===== config.mk =====
export PLATFORM = ihp-sg13g2
export DESIGN_NAME = ej32_fetch
export DESIGN_NICKNAME = d
export VERILOG_FILES = /design/src/rtl/ej32_pkg.sv /design/src/rtl/ej32_fifo.sv /design/src/rtl/ej32_fetch.sv
export SDC_FILE = /design/constraint.sdc
export NUM_CORES = 1
export LEC_CHECK = 0
export BUFFER_PORTS_ARGS = -buffer_cell sg13g2_buf_2
export CAP_MARGIN = 10
export CORE_ASPECT_RATIO = 1.2
export CORE_MARGIN = 20
export CORE_UTILIZATION = 62
export DETAILED_ROUTE_END_ITERATION = 6
export GPL_TIMING_DRIVEN = 0
export PLACE_DENSITY = 0.95
export SYNTH_ARGS = -nofsm -noshare
export SYNTH_HDL_FRONTEND = slang
export SYNTH_HIERARCHICAL = 1
export SYNTH_SLANG_ARGS = --single-unit

===== constraint.sdc =====
create_clock -name clk -period 4.2 [get_ports clk]
set_input_delay 1.26 -clock clk [delete_from_list [all_inputs] [get_ports clk]]
set_output_delay 1.26 -clock clk [all_outputs]
set_load 0.03 [all_outputs]

===== src/rtl/ej32_pkg.sv =====
// ---------------------------------------------------------------------------
// ej32_pkg
// Shared types and defaults for the eJ32 instruction fetch slice.
//   fetch_st_t          : fetch FSM state encoding (IDLE, BUSY, FLUSH)
//   FETCH_DEPTH_DEF     : default prefetch FIFO depth in bytes
//   FETCH_RST_ADDR_DEF  : default fetch address after reset
// ---------------------------------------------------------------------------
package ej32_pkg;

   typedef enum logic [1:0] {
      IDLE  = 2'd0,
      BUSY  = 2'd1,
      FLUSH = 2'd2
   } fetch_st_t;

   localparam int unsigned FETCH_DEPTH_DEF    = 4;
   localparam int unsigned FETCH_RST_ADDR_DEF = 0;

endpackage


===== src/rtl/ej32_fifo.sv =====
// ---------------------------------------------------------------------------
// ej32_fifo
// Byte FIFO used as the eJ32 prefetch buffer.
// Ports:
//   clk    in   system clock
//   rst    in   synchronous reset, active-low
//   clr    in   synchronous clear (empties the FIFO, wins over push/pop)
//   push   in   write wdata (ignored when full)
//   pop    in   drop head byte (ignored when empty)
//   wdata  in   byte to write
//   head   out  byte at the read pointer (meaningful only when count != 0)
//   count  out  number of stored bytes, 0..DEPTH
// DEPTH must be a power of two so the pointers wrap naturally.
// ---------------------------------------------------------------------------
module ej32_fifo import ej32_pkg::*; #(
   parameter int unsigned DEPTH = FETCH_DEPTH_DEF
) (
   input  logic                     clk,
   input  logic                     rst,
   input  logic                     clr,
   input  logic                     push,
   input  logic                     pop,
   input  logic [7:0]               wdata,
   output logic [7:0]               head,
   output logic [$clog2(DEPTH):0]   count
);

   localparam int unsigned PW = $clog2(DEPTH);
   localparam int unsigned CW = PW + 1;

   logic [7:0]    mem [DEPTH];
   logic [PW-1:0] wr_ptr;
   logic [PW-1:0] rd_ptr;
   logic          do_push;
   logic          do_pop;

   assign do_push = push && (count != CW'(DEPTH)) && !clr;
   assign do_pop  = pop  && (count != '0) && !clr;
   assign head    = mem[rd_ptr];

   always_ff @(posedge clk) begin
      if (!rst || clr) begin
         wr_ptr <= '0;
         rd_ptr <= '0;
         count  <= '0;
      end else begin
         if (do_push) wr_ptr <= wr_ptr + 1'b1;
         if (do_pop)  rd_ptr <= rd_ptr + 1'b1;
         count <= count + CW'(do_push) - CW'(do_pop);
      end
   end

   // Storage carries no reset; only the pointers define what is valid.
   always_ff @(posedge clk) begin
      if (rst && do_push) mem[wr_ptr] <= wdata;
   end

endmodule


===== src/rtl/ej32_fetch.sv =====
// ---------------------------------------------------------------------------
// ej32_fetch
// Instruction fetch / prefetch stage feeding the eJ32 decoder. Reads bytes
// from instruction memory one request at a time, buffers them in ej32_fifo
// and presents the head byte to the decoder. A BR redirect flushes the
// buffer and restarts fetching at the branch target.
// Ports:
//   clk        in   system clock
//   rst        in   synchronous reset, active-low
//   mem_req    out  read request, held until mem_ack (registered)
//   mem_addr   out  byte address of the request (registered)
//   mem_ack    in   one-cycle acknowledge, mem_rdata valid with it
//   mem_rdata  in   returned byte
//   br_ld      in   one-cycle redirect strobe
//   br_addr    in   redirect target
//   p_inc      in   decoder consumes the head byte
//   dc_en      out  head byte valid
//   data       out  head byte (holds last value while empty)
//   pc         out  address of the head byte
// Build option:
//   EJ32_FETCH_BYPASS_EN  when defined, an ack arriving while the FIFO is
//                         empty is forwarded to data/dc_en in the same cycle.
// ---------------------------------------------------------------------------
module ej32_fetch import ej32_pkg::*; #(
   parameter int unsigned AW       = 17,
   parameter int unsigned DEPTH    = FETCH_DEPTH_DEF,
   parameter int unsigned RST_ADDR = FETCH_RST_ADDR_DEF
) (
   input  logic          clk,
   input  logic          rst,
   output logic          mem_req,
   output logic [AW-1:0] mem_addr,
   input  logic          mem_ack,
   input  logic [7:0]    mem_rdata,
   input  logic          br_ld,
   input  logic [AW-1:0] br_addr,
   input  logic          p_inc,
   output logic          dc_en,
   output logic [7:0]    data,
   output logic [AW-1:0] pc
);

   localparam int unsigned   CW    = $clog2(DEPTH) + 1;
   localparam logic [AW-1:0] RST_A = AW'(RST_ADDR);

   fetch_st_t     st;
   fetch_st_t     st_nxt;
   logic [AW-1:0] fa;
   logic [AW-1:0] fa_nxt;
   logic [AW-1:0] pc_nxt;
   logic [CW-1:0] count;
   logic [CW-1:0] count_nxt;
   logic [7:0]    head;
   logic [7:0]    data_hold;
   logic          fifo_empty;
   logic          ack_ok;
   logic          byp;
   logic          pop;
   logic          push;
   logic          fifo_pop;
   logic          room;

   ej32_fifo #(
      .DEPTH (DEPTH)
   ) u_fifo (
      .clk   (clk),
      .rst   (rst),
      .clr   (br_ld),
      .push  (push),
      .pop   (fifo_pop),
      .wdata (mem_rdata),
      .head  (head),
      .count (count)
   );

   assign fifo_empty = (count == '0);

   // An ack is only useful in BUSY; a same-cycle redirect makes it stale.
   assign ack_ok = (st == BUSY) && mem_ack && !br_ld;

`ifdef EJ32_FETCH_BYPASS_EN
   assign byp = fifo_empty && ack_ok;
`else
   assign byp = 1'b0;
`endif

   assign dc_en    = !fifo_empty || byp;
   assign pop      = p_inc && dc_en && !br_ld;
   // A bypassed byte that the decoder takes right away never enters the FIFO.
   assign push     = ack_ok && !(byp && pop);
   assign fifo_pop = pop && !byp;

   always_comb begin
      data = data_hold;
      if (byp)              data = mem_rdata;
      else if (!fifo_empty) data = head;
   end

   always_comb begin
      count_nxt = count + CW'(push) - CW'(fifo_pop);
      if (br_ld) count_nxt = '0;
      // After this cycle no request is outstanding in the states that test
      // room, so a new one fits if the occupancy stays below DEPTH.
      room = (count_nxt < CW'(DEPTH));
   end

   always_comb begin
      st_nxt = st;
      fa_nxt = fa;
      pc_nxt = pc;

      if (br_ld)       fa_nxt = br_addr;
      else if (ack_ok) fa_nxt = fa + 1'b1;

      if (br_ld)    pc_nxt = br_addr;
      else if (pop) pc_nxt = pc + 1'b1;

      case (st)
         IDLE: begin
            if (br_ld || room) st_nxt = BUSY;
         end
         BUSY: begin
            if (br_ld)        st_nxt = mem_ack ? BUSY : FLUSH;
            else if (mem_ack) st_nxt = room ? BUSY : IDLE;
         end
         FLUSH: begin
            // The stale request must complete before the target is fetched;
            // a further redirect here only retargets fa.
            if (mem_ack) st_nxt = BUSY;
         end
         default: st_nxt = IDLE;
      endcase
   end

   always_ff @(posedge clk) begin
      if (!rst) begin
         st        <= IDLE;
         fa        <= RST_A;
         pc        <= RST_A;
         mem_req   <= 1'b0;
         mem_addr  <= RST_A;
         data_hold <= 8'h00;
      end else begin
         st        <= st_nxt;
         fa        <= fa_nxt;
         pc        <= pc_nxt;
         mem_req   <= (st_nxt != IDLE);
         // In FLUSH the old request is still on the bus; keep its address.
         if (st_nxt != FLUSH) mem_addr <= fa_nxt;
         data_hold <= data;
      end
   end

endmodule


Word level (Yosys, flattened, before mapping)
Memory sizes are Yosys's and may differ from the RTL's. A register that Yosys moved wholly into a read port is not among the register bits.
Index checks and enable logic that the tools add are counted.
{"block": "word_totals", "inputBits": 30, "elab_cells": 59, "memories": 1, "output_inout_bits": 44, "mem_bits_rw": 32, "latchBits": 0, "reg_bits": 69, "rom_bits": 0}
{"name": "u_fifo.mem", "depth": 4, "width": 8, "rd": 1, "rd_clocked_by_memory_dff": 1, "write_ports": 1, "line": "ej32_fifo.sv:31", "source": "logic [7:0] mem [DEPTH];"}
{"block": "op_classes", "n_eq_ne": 4, "n_mul": 0, "muxes": 17, "n_shift": 0, "bitwise_logic": 0, "n_reduce_logical": 19, "div": 0, "add_sub_neg": 8, "n_lt_le_gt_ge": 1}
{"cell": "17-bit two-way mux", "n": 4}
{"cell": "17-bit by 1-bit adder with 17-bit output (second input constant)", "n": 2}
{"cell": "2-bit two-way mux", "n": 7}
{"cell": "1-bit logical AND", "n": 9}
{"cell": "8-bit two-way mux", "n": 1}
{"cell": "3-bit by 1-bit adder with 3-bit output", "n": 2}
{"cell": "2-bit one-hot mux with 3 select lines", "n": 1}
{"cell": "3-bit by 1-bit subtractor with 3-bit output", "n": 2}
{"cell": "2-bit by 1-bit adder with 2-bit output (second input constant)", "n": 2}
{"cell": "2-bit nonzero test", "n": 2}
{"cell": "1-bit zero test", "n": 3}
{"cell": "3-bit zero test", "n": 1}
{"cell": "3-bit less-than comparator (second input constant)", "n": 1}
{"cell": "1-bit two-way mux", "n": 3}
{"cell": "3-bit two-way mux", "n": 1}
{"cell": "3-bit != test (second input constant)", "n": 1}
{"cell": "3-bit nonzero test", "n": 1}
{"cell": "2-bit by 1-bit equality test with 1-bit output (second input constant)", "n": 1}
{"cell": "2-bit equality test (second input constant)", "n": 1}
{"cell": "2-bit zero test", "n": 1}
{"cell": "1-bit logical OR", "n": 2}
{"cell": "2-bit != test (second input constant)", "n": 1}

Longest topological paths before layout
Gate-level depths: netlist of run 1.
{"block": "logic_depth", "word_depth": 12, "depth_mapped": 10}

Cells and area by module
The synthesis of run 1 kept the hierarchy.
{"mod": "ej32_fetch", "area_per_inst_um2": 5769.5, "instances": 1, "cells_per_inst": 341}
{"mod": "ej32_fifo", "area_per_inst_um2": 3552.6, "instances": 1, "cells_per_inst": 137}

Least setup slack after synthesis of run 1
OpenSTA, ideal clock, no wires.
{"block": "synth_path", "path_kind": "in2reg", "from": "in br_ld", "to": "mem u_fifo.mem[0][0]", "setup_time_ns": 0.122, "n_path_buf": 2, "stages": 6, "arrival_time_ns": 2.459, "t_required_ns": 4.078, "slack_ns": 1.619, "cell_sequence": "buf_1 > buf_1 > nor2_1 > nand2b_2 > nor4_2 > mux2_1"}
{"block": "synth_via", "elab_chain_len": 7}
{"element": "start: declaration", "line": "ej32_fetch.sv:35", "source": "input logic br_ld,"}
{"element": "1-bit zero test", "line": "ej32_fetch.sv:79", "source": "assign ack_ok = (st == BUSY) && mem_ack && !br_ld;"}
{"element": "1-bit logical AND", "line": "ej32_fetch.sv:79"}
{"element": "named net ack_ok", "line": "ej32_fetch.sv:56", "source": "logic ack_ok;"}
{"element": "1-bit logical AND (2 in a row)", "line": "ej32_fifo.sv:37", "source": "assign do_push = push && (count != CW'(DEPTH)) && !clr;"}
{"element": "1-bit logical AND", "line": "ej32_fifo.sv:55", "source": "if (rst && do_push) mem[wr_ptr] <= wdata;"}
{"element": "1-bit two-way mux", "line": "ej32_fifo.sv:55"}
{"element": "1-bit two-way mux (not written as such)", "line": "ej32_fifo.sv:55"}
{"element": "end: declaration", "line": "ej32_fifo.sv:31"}
The timed path passes the listed nets, and every way through them passes these cells.

Final worst setup path of run 1
{"block": "layout_path", "from": "reg u_fifo.count[2]", "to": "out data[1]"}
{"block": "layout_via", "elab_chain_len": 2}
{"element": "start: declaration", "line": "ej32_fifo.sv:25", "source": "output logic [$clog2(DEPTH):0] count"}
{"element": "start signal: assignment", "line": "ej32_fifo.sv:49", "source": "count <= count + CW'(do_push) - CW'(do_pop);"}
{"element": "3-bit zero test", "line": "ej32_fetch.sv:76", "source": "assign fifo_empty = (count == '0);"}
{"element": "8-bit two-way mux", "line": "ej32_fetch.sv:96", "source": "else if (!fifo_empty) data = head;"}
{"element": "end: declaration", "line": "ej32_fetch.sv:39", "source": "output logic [7:0] data,"}
No other way between the ends.

==> impl_metrics.tcl, run 1 <==
set metrics [dict create \
    status "finished, violations left" \
    violations "fanout limit" \
    postCtsSetupBuffers 0 \
    nets 725 \
    first_global_vias 4226 \
    cts_inserted_buffers 17 \
    rsz0062_at_grt "false" \
    cp-end-kind "output pin" \
    totalNegativeSetupSlack_ns 0 \
    cts_sinks 103 \
    num_rows 34 \
    drtIter0Drc 306 \
    skew_ns 0.00322 \
    grtUsageTotal_pct 10.2 \
    min_period_ns 3.09 \
    grt_max_degree 17 \
    grt_pass1_wl_um 30200 \
    routedWlPerCell_um 28.2 \
    drc 0 \
    initial_core_util_pct 65.1 \
    place_ws_ns 0.816 \
    crit_required_ns 2.94 \
    core_area_um2 14300 \
    die_x_um 152 \
    path_class "reg -> out" \
    synth_area_leaders "dfrbpq_1, mux2_1, a21oi_1, mux4_1, xor2_1" \
    clkSlewWorstSetupHoldPaths_ns 0.04 \
    relSlewSlack_pct 75.6 \
    finalHoldViolCount 0 \
    synthesis.area_um2 9320 \
    synth_cell_types 37 \
    setup_viol 0 \
    p_leak_nw 259 \
    startpoint_type "flip-flop" \
    yosys_warnings 4 \
    max-clock-path-buffers 2 \
    n_antenna_cell 0 \
    synth_ff_type "dfrbpq_1" \
    synth_top_cell_area_share_pct 54.1 \
    place_congestion 0.550 \
    stdcell_area_um2 11300 \
    rrSetupSlack_ns 2.09 \
    antenna_found_initial 0 \
    cp.arrival_ns 1.83 \
    pin_count 74 \
    ys_seq_area_share_pct 54.1 \
    totalWireLength_um 19800 \
    place.detailed.hpwl_um 15400 \
    die_area_um2 26500 \
    min_path_type "reg -> reg" \
    vias 4309 \
    syn_to_final_growth_pct 21.6 \
    drtAntennaViolNets 0 \
    synth.avg_cell_area_um2 19.5 \
    finalWorstSetupSlack_ns 1.11 \
    cts_tree "done" \
    finalCritPeriodShare_pct 73.6 \
    cts_root_buf "buf_4" \
    ys_top_cells_by_count "dfrbpq_1, mux2_1, a21oi_1" \
    power_density_nw_per_um2 188 \
    cap_viol_max_count 0 \
    clk_latency_ns 0.34 \
    synthCells 478 \
    drt_pass1_iterations 5 \
    dpl_cell_area_um2 10900 \
    htree_levels 4 \
    whs_ns 0.290 \
    cts-resized-gates 0 \
    yosysTopAreaCell "dfrbpq_1" \
    cts_hold_buf 0 \
    ir_drop_mv 2.79 \
    fmax_mhz 324 \
    drive_gt1_share_pct 14.8 \
    overflow 0 \
    tapcell.inserted 0 \
    yosysMostFrequentCell "dfrbpq_1" \
    ys_seq_elements 103 \
    cp_max_fo 8 \
    drv_fanout 1 \
    die_h_um 174 \
    worst_pin_slew_ns 0.612 \
    via_per_inst 6.14 \
    io_buffer_count 73 \
    slew_viol_final 0 \
]
[metrics by stage]
stage	total power, mW	cells	utilization (%)
2_1_floorplan	1.54	579	-
3_3_place_gp	1.59	652	74.9
3_5_place_dp	1.61	676	76.1
4_1_cts	2.14	702	79.2
5_1_grt	2.19	702	79.2
6_report	2.13	702	79.2
[final cells by class]
type,instances,area (um2)
inverter,28,152
multi-input combinational,324,3870
sequential,103,5050
fill,553,2980
timing repair buffer,97,836
clock inverter,9,49.0
buffer,21,238
tie,103,748
clock buffer,17,392
[worst paths after layout]
check / start / endpoint / depth (start not counted)
hold reg to reg: mem_addr[13] / mem_addr[13] / 2
hold / removal: mem_addr[13] / mem_addr[13] / 2
setup / recovery: u_fifo/count[2] / data[1] / 7
setup reg to reg: u_fifo/count[2] / u_fifo/count[2] / 12
[where the power goes]
part / switching, mW / total, mW / internal [mW]
Sequential: 0.0269 / 1.42 / 1.39
Clock: 0.239 / 0.534 / 0.294
Combinational: 0.104 / 0.179 / 0.0748
[cell families (layout without fill, tap and decap cells)]
group                  Yosys count  after routing  share of synthesized area [%]
buffers and inverters           49            172                           4.18
AO/OA/AOI/OAI                   82             82                           8.68
flip-flops                     103            103                           54.1
AND/OR/NAND/NOR                160            160                           16.3
other                            2            103                          0.156
XOR/XNOR                        29             29                           4.52
multiplexers                    53             53                           12.0
[placed cells by master, fill, tap and decap left out]
cell,n
dfrbpq_1,103
a21o_1,5
nor2_2,1
nand2b_1,23
or3_1,1
nor3_1,8
buf_2,74
and2_1,14
nand2b_2,2
or4_1,2
nor4_2,4
xor2_1,18
nand3_1,19
inv_1,37
tiehi,103
or2_1,5
and4_1,4
mux4_1,8
a22oi_1,8
nor2b_1,6
and4_2,1
nand4_1,8
buf_16,2
buf_8,16
buf_4,2
mux2_1,45
xnor2_1,11
nor4_1,3
nand3b_1,6
and3_1,1
o21ai_1,27
buf_1,41
a221oi_1,6
or2_2,1
or3_2,1
nand2_1,26
a21oi_1,36
nor2_1,24
[critical path, stage by stage, from the launching register on]
cell	delay [ns]
dfrbpq_1	0.19
buf_1	0.16
nor3_1	0.32
inv_1	0.11
buf_1	0.13
buf_1	0.21
mux2_1	0.22
buf_2	0.14
[registers in the layout, indices dropped and copies added (netlist names), named ones only]
signal,cells
u_fifo/rd_ptr,2
mem_req,1
st,2
pc,17
mem_addr,17
u_fifo/mem,32
u_fifo/wr_ptr,2
u_fifo/count,3
fa,17
data_hold,8
[per-layer routing]
layer	routed length, um	track usage (%)	vias up
Metal1	-	-	2102
Metal2	10800	28.5	1954
Metal3	7080	13.1	239
Metal4	1820	1.45	14
Metal5	98	0	-
Note: power is estimated with default switching activity, not from simulation.
==> run 2: changes to the inputs <==
--- a/config.mk
+++ b/config.mk
@@ -9,10 +9,10 @@
 export CAP_MARGIN = 10
 export CORE_ASPECT_RATIO = 1.2
 export CORE_MARGIN = 20
-export CORE_UTILIZATION = 62
+export CORE_UTILIZATION = 52
 export DETAILED_ROUTE_END_ITERATION = 6
 export GPL_TIMING_DRIVEN = 0
-export PLACE_DENSITY = 0.95
+export PLACE_DENSITY = 0.9
 export SYNTH_ARGS = -nofsm -noshare
 export SYNTH_HDL_FRONTEND = slang
 export SYNTH_HIERARCHICAL = 1
==> constraint.sdc (replaced) <==
create_clock -name clk -period 2.6 [get_ports clk]
set_input_delay 0.78 -clock clk [delete_from_list [all_inputs] [get_ports clk]]
set_output_delay 0.78 -clock clk [all_outputs]
set_load 0.03 [all_outputs]
==> run 2 against run 1 <==
The run still ends with fanout limit unresolved. Worst hold slack improved by 0.0018 ns. Routed wire length decreased by 0.63%. Utilization decreased by 12 points. Critical endpoint is now u_fifo/mem[1][6].
==> impl_metrics.tcl, run 2 (synthesis results as in run 1) <==
set metrics [dict create \
    multi_input_area_um2 3880 \
    cts_root_buf "buf_8" \
    htree_levels 4 \
    fmax_mhz 393 \
    pin_count 74 \
    ir_drop_mv 5.42 \
    p_leak_nw 441 \
    max-clock-path-buffers 2 \
    min_period_ns 2.55 \
    place.detailed.hpwl_um 14700 \
    crit_start "br_ld" \
    drv_fanout 1 \
    drtIter0Drc 270 \
    grt_max_degree 17 \
    first_global_vias 4222 \
    grtUsagemetal2_pct 24.5 \
    cp_max_fo 8 \
    dr_wl_metal4_um 1490 \
    overflow 0 \
    slew_viol_final 0 \
    post-route-util_pct 67.1 \
    reg2reg_from "u_fifo/count[2]" \
    min_path_type "reg -> reg" \
    grt_pass1_wl_um 29600 \
    nets 728 \
    rrSetupSlack_ns 0.67 \
    worstReg2RegEnd "u_fifo/count[1]" \
    path_class "in -> reg" \
    cts_inserted_buffers 17 \
    drt_pass1_iterations 4 \
    fillCellCount 804 \
    cts_tree "done" \
    cts_sinks 103 \
    reg2regPathDepth 13 \
    status "finished, violations left" \
    routedWlPerCell_um 27.9 \
    tapcell.inserted 0 \
    cp.arrival_ns 2.72 \
    p_total_mw 3.99 \
    grtUsageTotal_pct 8.90 \
    violations "fanout limit" \
    setup_viol 0 \
    dp_cells 676 \
    startpoint_type "input pin" \
    die_h_um 187 \
    cp-end-kind "flip-flop" \
    initial_core_util_pct 53.2 \
    crit_path_end "u_fifo/mem[1][6]" \
    drc 0 \
    cap_viol_max_count 0 \
    finalHoldViolCount 0 \
    clk_latency_ns 0.30 \
    die_x_um 162 \
    place_congestion 0.528 \
    clkSlewWorstSetupHoldPaths_ns 0.03 \
    via_per_inst 5.98 \
    num_rows 38 \
    die_area_um2 30300 \
    finalCritPeriodShare_pct 98.0 \
    core_area_um2 17500 \
    wl_metal2_um 10700 \
    relSlewSlack_pct 83.2 \
    totalWireLength_um 19600 \
    stdcell_count 705 \
    top_usage_layer "Metal2" \
    wl_metal3_um 7470 \
    drive_gt1_share_pct 15.7 \
    use_metal3_pct 12.1 \
    drtAntennaViolNets 0 \
    regMostFlops "u_fifo/mem" \
    syn_to_final_growth_pct 26.1 \
    worst_pin_slew_ns 0.422 \
    skew_ns 0.00845 \
    regArea_um2 5050 \
    power_density_nw_per_um2 340 \
    totalNegativeSetupSlack_ns 0 \
    io_buffer_count 73 \
    crit_required_ns 2.77 \
    gr-usage-metal4_pct 0.741 \
    rsz0062_at_grt "false" \
    most-common-layout-cells "dfrbpq_1, tiehi, buf_2, mux2_1, buf_1" \
    largest_reg_flops 32 \
    n_antenna_cell 0 \
    antenna_found_initial 0 \
    vias 4219 \
]
==> run 2: cell types whose count changed in the layout (fill, tap and decap cells not counted), moves of 2 or more <==
cell and change:
buf_2 +3, buf_8 -14, buf_1 -2, buf_16 +16
==> run 2: timing repair <==
action	in CTS	in global routing
setup buffers	3	0
setup endpoints to repair	24	18
resized for setup	1	4
hold buffers	0	0
pin swaps	2	0
==> run 2: worst min path at each step <==
stage | from | endpoint | slack, ns | cells past startpoint
3_5_place_dp | mem_addr[8] | mem_addr[8] | 0.28 | 2
4_1_cts | mem_addr[8] | mem_addr[8] | 0.29 | 2
6_report | mem_addr[8] | mem_addr[8] | 0.29 | 2
2_1_floorplan | u_fifo/mem[0][0] | u_fifo/mem[0][0] | 0.30 | 1
3_3_place_gp | mem_addr[13] | mem_addr[13] | 0.28 | 2
5_1_grt | mem_addr[8] | mem_addr[8] | 0.31 | 2
==> run 2: area by class of cell <==
cell class,instances,area share (%)
plain buffers,21,2.05
clock inverters,9,0.417
inverters,28,1.30
repair buffers,100,7.52
tie cells,103,6.36
clock buffers,17,6.38
flip-flops and latches,103,42.9
multi-input cells,324,33.1
==> run 2: layer usage <==
layer   up-vias  part of all wire, %
Metal5        -                 0.11
Metal1     2115                    -
Metal3      193                   38
Metal4        9                  7.6
Metal2     1902                   54
==> run 2: stage by stage <==
| step | area [um2] | hold WS (ns) | setup WS, ns |
|---|---|---|---|
| after floorplan | 10100 | 0.299 | 0.499 |
| after detailed placement | 10900 | 0.281 | -0.341 |
| after global routing | 11800 | 0.315 | 0.0140 |
| after CTS | 11700 | 0.289 | 0.0312 |
| final | 11800 | 0.291 | 0.0524 |
| after global placement | 10700 | 0.282 | -0.0470 |
==> run 2: where the power goes <==
part | internal, mW | switching [mW] | total, mW
clock network | 0.931 | 0.471 | 1.40
registers | 2.26 | 0.0438 | 2.30
logic | 0.121 | 0.168 | 0.289
==> run 2: critical path, stage by stage <==
cell	delay, ns
buf_2	0.07
buf_1	0.16
buf_1	0.16
buf_1	0.17
buf_1	0.14
buf_1	0.18
nor2_1	0.12
buf_2	0.15
nand3b_1	0.15
a21oi_2	0.15
nand3b_1	0.13
buf_2	0.18
mux2_1	0.17
==> run 3: changes to the inputs <==
--- a/config.mk
+++ b/config.mk
@@ -11,7 +11,7 @@
 export CORE_MARGIN = 20
 export CORE_UTILIZATION = 52
 export DETAILED_ROUTE_END_ITERATION = 6
-export GPL_TIMING_DRIVEN = 0
+export GPL_TIMING_DRIVEN = 1
 export PLACE_DENSITY = 0.9
 export SYNTH_ARGS = -nofsm -noshare
 export SYNTH_HDL_FRONTEND = slang
==> run 3 against run 2 <==
The run still ends with fanout limit unresolved. Global-route usage fell by 0.063 points. Design area fell by 1.9%. Combinational power fell by 2%. Clock skew fell by 0.00057 ns. Register-to-register slack barely moved. Routed wire length fell by 1.7%. Critical endpoint is now data[4]. Largest cell class unchanged. Fmax rose by 5.9%. Non-clock buffer count fell by 14. Worst hold slack improved by 0.0028 ns.
==> impl_metrics.tcl, run 3 (synthesis results as in run 1) <==
set metrics [dict create \
    gr-usage-metal4_pct 0.324 \
    cts-resized-gates 0 \
    totalWireLength_um 19300 \
    core_area_um2 17500 \
    grtUsageTotal_pct 8.84 \
    pin_count 74 \
    n_antenna_cell 0 \
    cp_max_fo 8 \
    finalWorstSetupSlack_ns 0.195 \
    path_class "reg -> out" \
    die_h_um 187 \
    drt_pass1_iterations 5 \
    drc 0 \
    totalNegativeSetupSlack_ns 0 \
    fmax_mhz 416 \
    power_density_nw_per_um2 346 \
    path_delay_family "buffers and inverters" \
    finalCritPeriodShare_pct 92.5 \
    slew_viol_final 0 \
    skew_ns 0.00788 \
    regMostFlops "u_fifo/mem" \
    ir_drop_mv 3.70 \
    p_leak_nw 453 \
    clk_latency_ns 0.30 \
    cts_root_buf "buf_8" \
    fillCellCount 798 \
    largest_reg_flops 32 \
    use_metal3_pct 11.9 \
    cap_viol_max_count 0 \
    setup_viol 0 \
    top_usage_layer "Metal2" \
    num_rows 38 \
    cts_inserted_buffers 17 \
    critPathSlowestCell "inv_1" \
    cp.arrival_ns 1.63 \
    cp-end-kind "output pin" \
    cts_tree "done" \
    status "finished, violations left" \
    rsz0062_at_grt "false" \
    worst_pin_slew_ns 0.460 \
    dp_cells 665 \
    drtIter0Drc 332 \
    place_congestion 0.536 \
    critPathMaxStageDelay_ns 0.32 \
    htree_levels 4 \
    drv_fanout 1 \
    min_period_ns 2.41 \
    cp_num_buf_inv 3 \
    place.detailed.hpwl_um 14300 \
    first_global_vias 4120 \
    postCtsSetupBuffers 0 \
    grtUsagemetal2_pct 25.0 \
    grt_pass1_wl_um 29600 \
    die_x_um 162 \
    startpoint_type "flip-flop" \
    crit_required_ns 1.82 \
    violations "fanout limit" \
    grt_max_degree 17 \
    clkSlewWorstSetupHoldPaths_ns 0.03 \
    routedWlPerCell_um 28.0 \
    rrSetupSlack_ns 0.68 \
    vias 4140 \
    antenna_found_initial 0 \
    crit_chain "nor3_1 > inv_1 > buf_1 > mux2_1 > buf_2" \
    syn_to_final_growth_pct 23.7 \
    cts_hold_buf 0 \
    initial_core_util_pct 53.2 \
    place_ws_ns 0.406 \
    tapcell.inserted 0 \
    most-common-layout-cells "dfrbpq_1, tiehi, buf_2, mux2_1, inv_1" \
    p_total_mw 3.99 \
    finalHoldViolCount 0 \
    nets 714 \
    max-clock-path-buffers 2 \
    min_path_type "reg -> reg" \
    cts_sinks 103 \
    drive_gt1_share_pct 14.8 \
    io_buffer_count 73 \
    via_per_inst 5.99 \
    stdcell_count 691 \
    relSlewSlack_pct 81.7 \
    overflow 0 \
    die_area_um2 30300 \
    drtAntennaViolNets 0 \
]
run 3: metrics by stage:
stage	utilization, %	area [um2]	hold WS [ns]
floorplan	-	10100	0.299
global placement	61.3	10700	0.279
detailed placement	61.3	10700	0.294
CTS	65.8	11500	0.303
global route	65.8	11500	0.318
finish	65.8	11500	0.294
run 3: final timing paths:
kind,startpoint,to,cells past startpoint
worst max register to register,u_fifo/count[0],u_fifo/count[0],10
worst min-delay path,mem_addr[13],mem_addr[13],2
worst min register to register,mem_addr[13],mem_addr[13],2
worst max-delay path,u_fifo/count[0],data[4],5
run 3: power by group:
group / switching [mW] / total, mW / internal, mW
Sequential: 0.0444 / 2.30 / 2.26
Combinational: 0.164 / 0.283 / 0.119
Clock: 0.475 / 1.41 / 0.931
run 3: final cells by class:
type                    count  area, um2  share of cell area [%]
clock buffers              17        749                    6.50
multi-input cells         324       3870                    33.6
clock inverters             9       49.0                   0.425
flip-flops and latches    103       5050                    43.8
repair buffers            107        913                    7.92
inverters                  28        152                    1.32
tie cells                 103        748                    6.48
run 3: routing by layer:
metal	share of wire (%)	wire length, um
Metal5	0.20	38
Metal4	5.3	1020
Metal3	38	7330
Metal2	57	10900
run 3: worst min-delay path, cell delays in order, from the launching register on:
cell and delay [ns]:
dfrbpq_1 0.18, nand3_1 0.04, o21ai_1 0.04
